## src/rtl/mux_arb_pkg.sv

```systemverilog
// mux_arb_pkg: shared types, defaults and sizing helper for the round-robin mux arbiter
package mux_arb_pkg;

    typedef enum logic {
        IDLE  = 1'b0,
        GRANT = 1'b1
    } state_e;

    function automatic int sel_w(input int n);
        return (n > 1) ? $clog2(n) : 1;
    endfunction

    localparam int DEF_N_REQ    = 16;
    localparam int DEF_SEL_W    = sel_w(DEF_N_REQ);
    localparam int DEF_MAX_HOLD = 8;

endpackage

```

## src/rtl/mux_rr_arbiter_rr_pick.sv

```systemverilog
// rr_pick: masked round-robin priority encoder, first set bit at or above ptr (wrapping)
module rr_pick #(
    parameter int N = 16,
    parameter int W = 4
) (
    input  logic [N-1:0] req,
    input  logic [W-1:0] ptr,
    input  logic [W-1:0] mask_idx,
    input  logic         mask_en,
    output logic         found,
    output logic [W-1:0] idx
);

    logic [W-1:0] cand;

    // Scan from farthest to nearest so the closest eligible index to ptr wins last
    always_comb begin
        found = 1'b0;
        idx   = ptr;
        cand  = ptr;
        for (int i = N - 1; i >= 0; i--) begin
            cand = ptr + W'(i);
            if (req[cand] && !(mask_en && cand == mask_idx)) begin
                found = 1'b1;
                idx   = cand;
            end
        end
    end

endmodule

```

## src/rtl/mux_rr_arbiter.sv

```systemverilog
// mux_rr_arbiter: round-robin arbiter with bounded tenure driving a shared N_REQ:1 mux
// Optional: define ARB_LOCK_EN to add a lock input that blocks preemption of the holder.
module mux_rr_arbiter
    import mux_arb_pkg::*;
#(
    parameter int N_REQ    = DEF_N_REQ,
    parameter int SEL_W    = sel_w(N_REQ),
    parameter int MAX_HOLD = DEF_MAX_HOLD,
    parameter int HOLD_W   = 4
) (
    input  logic             clk,
    input  logic             rst_n,
    input  logic [N_REQ-1:0] req,
`ifdef ARB_LOCK_EN
    input  logic             lock,
`endif
    output logic [N_REQ-1:0] gnt,
    output logic [SEL_W-1:0] sel,
    output logic             gnt_vld
);

    localparam bit HOLD_EN = MAX_HOLD != 0;
    localparam logic [HOLD_W-1:0] HOLD_SAT = (MAX_HOLD == 0) ? {HOLD_W{1'b1}} : HOLD_W'(MAX_HOLD - 1);

    state_e             state_q, state_d;
    logic [SEL_W-1:0]   ptr_q, ptr_d;
    logic [SEL_W-1:0]   sel_q, sel_d;
    logic [HOLD_W-1:0]  hold_q, hold_d;
    logic [N_REQ-1:0]   gnt_q, gnt_d;
    logic               gnt_vld_q, gnt_vld_d;
    logic               in_grant, others, no_lock, preempt, stay, found;
    logic [SEL_W-1:0]   win;

`ifdef ARB_LOCK_EN
    assign no_lock = !lock;
`else
    assign no_lock = 1'b1;
`endif

    assign in_grant = state_q == GRANT;
    assign others   = |(req & ~(N_REQ'(1) << sel_q));
    assign preempt  = HOLD_EN && hold_q == HOLD_SAT && others && no_lock;
    assign stay     = in_grant && req[sel_q] && !preempt;

    // The current holder is excluded whenever we arbitrate out of GRANT (release or preempt)
    rr_pick #(.N(N_REQ), .W(SEL_W)) u_pick (
        .req      (req),
        .ptr      (ptr_q),
        .mask_idx (sel_q),
        .mask_en  (in_grant),
        .found    (found),
        .idx      (win)
    );

    // Next-state: keep the holder, hand over to a new winner, or fall idle
    always_comb begin
        state_d   = state_q;
        ptr_d     = ptr_q;
        sel_d     = sel_q;
        hold_d    = hold_q;
        gnt_d     = gnt_q;
        gnt_vld_d = gnt_vld_q;
        if (stay) begin
            hold_d = (hold_q == HOLD_SAT) ? hold_q : hold_q + HOLD_W'(1);
        end else if (found) begin
            state_d   = GRANT;
            sel_d     = win;
            gnt_d     = N_REQ'(1) << win;
            gnt_vld_d = 1'b1;
            ptr_d     = win + SEL_W'(1);
            hold_d    = '0;
        end else begin
            state_d   = IDLE;
            gnt_d     = '0;
            gnt_vld_d = 1'b0;
            hold_d    = '0;
        end
    end

    // State and output registers; reset clears everything immediately
    always_ff @(posedge clk or negedge rst_n) begin
        if (!rst_n) begin
            state_q   <= IDLE;
            ptr_q     <= '0;
            sel_q     <= '0;
            hold_q    <= '0;
            gnt_q     <= '0;
            gnt_vld_q <= 1'b0;
        end else begin
            state_q   <= state_d;
            ptr_q     <= ptr_d;
            sel_q     <= sel_d;
            hold_q    <= hold_d;
            gnt_q     <= gnt_d;
            gnt_vld_q <= gnt_vld_d;
        end
    end

    assign gnt     = gnt_q;
    assign sel     = sel_q;
    assign gnt_vld = gnt_vld_q;

endmodule

```

## config.mk

```make
export PLATFORM = ihp-sg13g2
export DESIGN_NAME = mux_rr_arbiter
export DESIGN_NICKNAME = d
export VERILOG_FILES = /design/src/rtl/mux_arb_pkg.sv /design/src/rtl/mux_rr_arbiter_rr_pick.sv /design/src/rtl/mux_rr_arbiter.sv
export SDC_FILE = /design/constraint.sdc
export NUM_CORES = 1
export LEC_CHECK = 0
export ABC_AREA = 1
export BUFFER_PORTS_ARGS = -buffer_cell sg13g2_buf_1
export CORE_MARGIN = 24
export CORE_UTILIZATION = 55
export DETAILED_ROUTE_END_ITERATION = 12
export GPL_ROUTABILITY_DRIVEN = 0
export PLACE_DENSITY_LB_ADDON = 0.08
export SLEW_MARGIN = 20
export SYNTH_ARGS = -nofsm -noshare
export SYNTH_HDL_FRONTEND = slang
export SYNTH_SLANG_ARGS = --single-unit
```

## constraint.sdc

```tcl
create_clock -name clk -period 6.65 [get_ports clk]
set_input_delay 0.665 -clock clk [delete_from_list [all_inputs] [get_ports clk]]
set_output_delay 0.665 -clock clk [all_outputs]
set_load 0.01 [all_outputs]
```

==> results of run 1 <==
==> metrics by stage <==
step                      setup WS [ps]  utilization
after global placement             3670        0.591
final                              3560        0.605
after floorplan                    4240            -
after global routing               3250        0.605
after detailed placement           3620        0.591
after CTS                          3600        0.605
==> final timing paths <==
kind                             endpoint  cells after the start
worst max-delay path             ptr_q[3]                     23
worst min-delay path            hold_q[3]                      1
worst max register to register   ptr_q[3]                     23
worst min register to register  hold_q[3]                      1
max in group asynchronous          sel[1]                      4
min in group asynchronous          gnt[7]                      1
==> registers in the layout, indices dropped and copies added (netlist names) <==
register and cells:
gnt 16, hold_q 4, ptr_q 4, sel 4, gnt_vld 1
==> placed cells by master, fill, tap and decap left out, types with 4 or more instances in the layout <==
master | netlist | routed
nand2_2 | 10 | 10
dfrbpq_1 | 29 | 29
a21oi_1 | 39 | 39
nand3_1 | 62 | 62
nand2_1 | 178 | 178
nand4_1 | 6 | 6
buf_4 | 3 | 9
nor2_1 | 42 | 42
o21ai_1 | 53 | 53
buf_1 | 5 | 62
a21o_1 | 4 | 4
nor3_1 | 4 | 4
a22oi_1 | 8 | 8
nor2_2 | 8 | 8
nor2b_1 | 10 | 10
inv_2 | 11 | 11
xnor2_1 | 24 | 24
nand2b_1 | 17 | 17
inv_1 | 60 | 63
==> worst max-delay path, delay by kind of cell (launching register included) <==
kind,cells,cell delay [ps]
buf+inv,4,610
simple gates,12,1320
compound gates,6,510
xor+xnor,1,190
flops,1,320
==> final cells by class <==
class | instances | area, µm²
Clock inverter | 3 | 16.3
Clock buffer | 9 | 131
Multi-Input combinational cell | 477 | 4180
Timing Repair Buffer | 62 | 450
Fill cell | 681 | 4320
Sequential cell | 29 | 1420
Inverter | 71 | 406
==> per-layer routing <==
layer / share of wire / global-route usage
Metal5: 0 / 0
Metal4: 0.067 / 0.00209
Metal3: 0.41 / 0.122
Metal2: 0.52 / 0.232
==> Yosys cell counts (8+ instances only) <==
cell type and number:
nand2_1 178, nand3_1 62, inv_1 60, o21ai_1 53, nor2_1 42, a21oi_1 39, dfrbpq_1 29, xnor2_1 24
nand2b_1 17, inv_2 11, nand2_2 10, nor2b_1 10, a22oi_1 8, nor2_2 8
==> kinds of logic (layout without fill, tap and decap cells) <==
logic type      count (synthesis)  in the layout  share of synthesized area
compound gates                107            107                      0.161
xor+xnor                       26             26                     0.0598
buf+inv                        91            145                      0.112
flops                          29             29                      0.225
simple gates                  344            344                      0.442
==> metrics.csv, run 1 <==
metric,value,unit
holdBufCountCts,0,
drtAntennaViolNets,0,
fp.coreArea,0.0109,mm²
syn_avg_cell_area,10.6,µm²
min_period_over_period,0.464,
place_area,0.00646,mm²
crit_type,flop to flop,
post-cts-setup-buffers,0,
cts_tree,built,
drtPass1Iterations,4,
syn_to_final_growth,4.75,%
dr_wl_metal4,980,µm
grt_pass1_vias,3854,
startpoint,ptr_q[0],
relSlewSlack,0.851,
nNetsFinal,668,
drt_iter0_markers,480,
cts_resized,0,
overflow,0,
netlist_instances,597,
drv_fanout,0,
min_from,hold_q[3],
fin_skew,4.32,ps
grt.total_usage,0.0858,
clock_sinks,29,
die_w,155,µm
drc,0,
port_buffers,38,
die_y,155,µm
synth_top_cell_area_share,0.225,
diodes,0,
yosysWarnings,1,
antenna_found_initial,0,
fin_area,0.00661,mm²
fmax,0.324,GHz
fin_crit,3090,ps
wl_per_cell,22.6,µm
wl,14700,µm
path_max_fanout,8,
cp.required,6750,ps
cts-root-buf,buf_4,
r2r_setup_slack,3560,ps
final_cells,651,
route.metal3.wl,6050,µm
place_hpwl,12100,µm
run_status,completed,
drive_gt1_frac,0.0661,
tns,0,ps
tightestPinTransition,373,ps
synth_flop_cell,dfrbpq_1,
yosysSeqAreaShare,0.225,
clock_latency,220,ps
htree_levels,3,
dp.cells,639,
start_util,0.577,
syn_area,0.00631,mm²
startpoint_type,flop,
yosys.area.top_type,dfrbpq_1,
cts_buffers,9,
synth_nets,615,
ys_top_cells_by_area,"dfrbpq_1 (23%), nand2_1 (20%), nand3_1 (8.9%), o21ai_1 (7.6%), a21oi_1 (5.6%)",
wl_metal2,7670,µm
rsz0062_at_grt,no,
ios,39,
clockBufferDepth,2,
cp.arrival,3190,ps
cap_violations,0,
setup_viol,0,
slew_viol_final,0,
viasPerCell,6.23,
dieArea,0.0241,mm²
hold_class,flop to flop,
crit_chain,"buf_1, inv_2, buf_1, nor2_1, nor2_2, inv_2, nand2_1, nand2_1, nand3_1, nand2_2, o21ai_1, a21oi_1, o21ai_1, a21oi_1, o21ai_1, a21oi_1, nand2b_1, nand2_2, xnor2_1, nand2_2, nor2_2, nand4_1, nand2_1",
grt_start_max_net_pins,9,
synth.distinct_cells,30,
endpoint_kind,flop,
r2r_start,ptr_q[0],
slowest_delay,320,ps
taps,0,
synth-seq-cells,29,
worst_path_max_delay_cell,dfrbpq_1,
clk_pin_slew,40,ps
finalHoldViolCount,0,
rows,27,
holdWs,282,ps
vias,4053,
grt_pass1_wl,23900,µm
Power of run 1 is left out: the tool's default activity adds up to more than one toggle a clock period on the data nets, which glitch-free logic cannot reach.
==> run 2: changes to the inputs <==
Clock period 6.65 ns to 3 ns, I/O delays scaled along.
==> metrics.csv, run 2 (synthesized netlist as in run 1, its figures left out) <==
metric,value,unit,change
hold_class,flop to flop,,
wl,14900,µm,+1.3%
htree_levels,3,,unchanged
min_period_over_period,0.905,,+0.441
clk_pin_slew,40,ps,about the same
final_cell_mix,"nand2_1 (178), buf_1 (77), inv_1 (63), nand3_1 (62), o21ai_1 (53)",,
antenna_found_initial,0,,unchanged
fp.coreArea,0.0109,mm²,unchanged
rows,27,,unchanged
wl_metal2,7780,µm,+1.5%
fmax,0.368,GHz,+14%
start_util,0.577,,unchanged
syn_to_final_growth,8.11,%,
slew_viol_final,0,,unchanged
relSlewSlack,0.891,,+0.0398
drtPass1Iterations,4,,unchanged
nNetsFinal,692,,+3.6%
cts_tree,built,,
tightestPinTransition,273,ps,-99.8 ps
viasPerCell,6.13,,-1.5%
route.metal3.wl,6110,µm,+0.91%
fill_cells,672,,-1.3%
path_max_fanout,8,,unchanged
ios,39,,unchanged
r2r_setup_slack,280,ps,-3280 ps
setup_viol,0,,unchanged
clock_sinks,29,,unchanged
drv_fanout,0,,unchanged
die_y,155,µm,unchanged
r2r_cells,24,,+4.3%
finalHoldViolCount,0,,unchanged
grt_pass1_wl,24200,µm,+1.1%
cts-root-buf,buf_4,,
hold_path_depth,1,,unchanged
taps,0,,unchanged
drtAntennaViolNets,0,,unchanged
run_status,completed,,
grt.total_usage,0.0860,,+0.000249
dr_wl_metal4,985,µm,+0.51%
drc,0,,unchanged
diodes,0,,unchanged
dieArea,0.0241,mm²,unchanged
tns,0,ps,unchanged
endpoint_kind,flop,,
vias,4141,,+2.2%
final.setup.worst_slack,285,ps,-3280 ps
cp.required,3100,ps,-3650 ps
place_hpwl,12300,µm,+1.2%
clock_latency,220,ps,about the same
holdBufCountCts,0,,unchanged
largest_reg_flops,16,,unchanged
routed.top_layer,Metal5,,
crit_type,flop to flop,,
clockBufferDepth,2,,unchanged
drive_gt1_frac,0.0844,,+0.0184
drt_iter0_markers,347,,-28%
cts_buffers,9,,unchanged
startpoint_type,flop,,
cap_violations,0,,unchanged
place_ws,190,ps,-3430 ps
die_w,155,µm,unchanged
grt_pass1_vias,3983,,+3.3%
overflow,0,,unchanged
layout_commonest_cell,nand2_1,,
fin_skew,2.90,ps,-1.43 ps
port_buffers,38,,unchanged
grt_start_max_net_pins,9,,unchanged
cp.arrival,2810,ps,-380 ps
fin_crit,2720,ps,-373 ps
wl_per_cell,22.1,µm,-2.3%
==> run 2: path summary, 6_finish.rpt <==
| kind | startpoint | to |
|---|---|---|
| worst max-delay path | ptr_q[1] | gnt[9] |
| min in group asynchronous | rst_n | gnt[5] |
| worst min register to register | hold_q[3] | hold_q[3] |
| max in group asynchronous | rst_n | hold_q[3] |
| worst min-delay path | hold_q[3] | hold_q[3] |
| worst max register to register | ptr_q[1] | gnt[9] |
==> run 2: cell type report <==
class / instances / area [µm²] / share of cell area
clock buffer: 9 / 131 / 0.0192
clock inverter: 3 / 16.3 / 0.00239
inverter: 71 / 410 / 0.0601
multi-input combinational: 477 / 4190 / 0.614
sequential: 29 / 1430 / 0.209
timing repair buffer: 86 / 646 / 0.0947
==> run 2: worst max-delay path: stages, from the launching register on <==
cell      delay, ps
dfrbpq_2        240
buf_4           120
inv_1            70
buf_1           140
nand3_1         100
o21ai_1          80
inv_1            70
nand2_1          40
o21ai_1         140
o21ai_1         260
o21ai_1          90
a21oi_1         100
o21ai_1          80
a21oi_1          90
o21ai_1          90
a21oi_1          90
nand2b_1        100
nand2_2          50
xnor2_1         210
inv_2            80
nor2_2           90
nand2_1          60
inv_1            70
nand3_1          90
nand2_1          50
==> run 2: layer usage <==
metal	vias up	track usage
Metal5	-	0
Metal4	4	0.00399
Metal3	186	0.125
Metal2	1853	0.227
Metal1	2098	-
==> run 2: repair_timing <==
action	CTS	global route
setup buffers	0	17
resized for setup	0	11
setup endpoints to repair	0	21
==> run 2: through the flow <==
stage / instances / hold WS (ps) / instance area, µm² / utilization
floorplan: 597 / 257 / 6310 / -
global placement: 646 / 273 / 6510 / 0.596
detailed placement: 646 / 278 / 6510 / 0.596
CTS: 658 / 290 / 6660 / 0.610
global route: 675 / 306 / 6820 / 0.624
finish: 675 / 283 / 6820 / 0.624
Power of run 2 is left out for the same reason.
==> run 3: changes to the inputs <==
Settings changed: ABC_AREA 1 to 0.
==> metrics.csv, run 3 <==
metric,value,unit,change
netlist_instances,645,,+8.0%
cts_resized,0,,unchanged
fin_crit,2780,ps,+66.2 ps
place_ws,232,ps,+42.6 ps
clock_latency,220,ps,about the same
drv_fanout,0,,unchanged
startpoint_type,flop,,
grt_util_metal3,0.164,,+0.0388
cts_tree,built,,
yosysWarnings,1,,unchanged
drive_gt1_frac,0.0415,,-0.0430
tightestPinTransition,452,ps,+179 ps
largest_reg_flops,16,,unchanged
run_status,completed,,
fin_skew,6.36,ps,+3.46 ps
clockBufferDepth,2,,unchanged
synth_mux_area_frac,0.244,,+0.244
syn_area,0.00871,mm²,+38%
route.metal3.wl,10700,µm,+75%
finalHoldViolCount,0,,unchanged
yosysSeqAreaShare,0.163,,-0.0621
synth_common_cells,"nand2_1 (62), o21ai_1 (61), mux2_1 (50)",,
die_y,174,µm,+12%
wl_per_cell,32.5,µm,+47%
slew_viol_final,0,,unchanged
endpoint_kind,flop,,
grt_pass1_vias,5121,,+29%
worst-path-buf-inv,3,,-3
ios,39,,unchanged
vias,5319,,+28%
wl_metal2,10300,µm,+32%
fp.coreArea,0.0152,mm²,+39%
taps,0,,unchanged
synth_compound_area_frac,0.182,,+0.0210
hold_class,input pin to async pin,,
relSlewSlack,0.820,,-0.0715
final.setup.worst_slack,218,ps,-66.2 ps
clock_sinks,29,,unchanged
cts-root-buf,buf_4,,
crit_chain,"buf_1, and2_1, xnor2_1, a221oi_1, o21ai_1, buf_1, nand3b_1, nand4_1, and4_1, a221oi_1, buf_1, nand2_2, or3_1, o21ai_1",,
synth_comb_area_leader,simple AND/OR/NAND/NOR gates,,
grt_start_max_net_pins,9,,unchanged
synth_top_cell_area_share,0.163,,-0.0621
dieArea,0.0302,mm²,+26%
slowest_delay,320,ps,+60 ps
drtPass1Iterations,4,,unchanged
htree_levels,3,,unchanged
drt_iter0_markers,651,,+88%
tns,0,ps,unchanged
fill_cells,870,,+29%
cp.required,3090,ps,about the same
overflow,0,,unchanged
yosys.area.top_type,dfrbpq_1,,
synth-seq-cells,29,,unchanged
synth_xor_xnor_area_share,0.0483,,-0.0115
global_route.peak_usage_layer,Metal2,,
layout_commonest_cell,buf_1,,
final_cell_mix,"buf_1 (107), nand2_1 (62), o21ai_1 (61), mux2_1 (50), inv_1 (36)",,
syn_avg_cell_area,13.5,µm²,+28%
port_buffers,38,,unchanged
grtUsagemetal4,0,,-0.00399
dp.cells,677,,+4.8%
path_max_fanout,8,,unchanged
cpMostUsedCell,buf_1,,
crit_family,simple AND/OR/NAND/NOR gates,,
rows,32,,+19%
synth_nets,663,,+7.8%
yosys.area_share.simple,0.258,,-0.184
antenna_found_initial,0,,unchanged
cap_violations,0,,unchanged
dr_wl_metal4,1670,µm,+69%
synth.distinct_cells,37,,+23%
viasPerCell,7.61,,+24%
crit_type,flop to flop,,
synth_flop_cell,dfrbpq_1,,
nNetsFinal,716,,+3.5%
grt.total_usage,0.0978,,+0.0118
ys_top_cells_by_area,"dfrbpq_1 (16%), mux4_1 (14%), mux2_1 (10%), o21ai_1 (6.4%), nand2_1 (5.2%)",,
cp.arrival,2870,ps,+60 ps
use_metal2,0.235,,+0.00734
setup_viol,0,,unchanged
diodes,0,,unchanged
rsz0062_at_grt,no,,
min_period_over_period,0.927,,+0.0221
worst_path_max_delay_cell,dfrbpq_1,,
yosysMostFrequentCell,nand2_1,,
clk_pin_slew,40,ps,about the same
fmax,0.360,GHz,-2.4%
drtAntennaViolNets,0,,unchanged
grt_pass1_wl,35000,µm,+45%
drc,0,,unchanged
wl,22700,µm,+53%
place_hpwl,18800,µm,+53%
start_util,0.573,,-0.00479
final_cells,699,,+3.6%
die_w,174,µm,+12%
cts_buffers,9,,unchanged
syn_to_final_growth,3.48,%,
==> run 3: final cells by class <==
cell class              instances  area (µm²)  area share
flip-flops and latches         29        1420       0.158
clock inverters                 3        16.3     0.00181
inverters                      35         194      0.0215
multi-input cells             506        6380       0.708
clock buffers                   9         131      0.0145
repair buffers                117         873      0.0968
==> run 3: cell families after synthesis <==
kind of cell | after synthesis
buffers and inverters | 110
AOI/OAI and AO/OA | 149
xor gates and xnor gates | 29
muxes | 82
DFF | 29
and+or+nand+nor | 246
==> run 3: repair_timing <==
| action | CTS | global route |
|---|---|---|
| hold buffers | 0 | 0 |
| setup buffers | 0 | 10 |
| setup endpoints to repair | 0 | 8 |
==> run 3: worst paths after layout <==
| path | cells after the start | end | slack (ps) | startpoint |
|---|---|---|---|---|
| max | 14 | gnt[7] | 220 | ptr_q[0] |
| min | 1 | gnt[4] | 270 | rst_n |
| max reg2reg | 14 | gnt[7] | 220 | ptr_q[0] |
| min reg2reg | 2 | gnt[14] | 280 | gnt[14] |
| max in group asynchronous | 4 | hold_q[2] | 1950 | rst_n |
| min in group clk | 2 | gnt[14] | 280 | gnt[14] |
==> run 3: routing by layer <==
metal,share of wire,vias up
Metal1,-,2499
Metal2,0.45,2543
Metal3,0.47,271
Metal4,0.073,6
Metal5,0.0020,-
==> run 3: through the flow <==
stage | hold slack (ps) | utilization | cell area, µm²
floorplan | 272 | - | 8710
global placement | 269 | 0.578 | 8790
detailed placement | 275 | 0.578 | 8790
CTS | 261 | 0.587 | 8930
global route | 254 | 0.592 | 9010
finish | 267 | 0.592 | 9010
Power of run 3 is left out for the same reason.
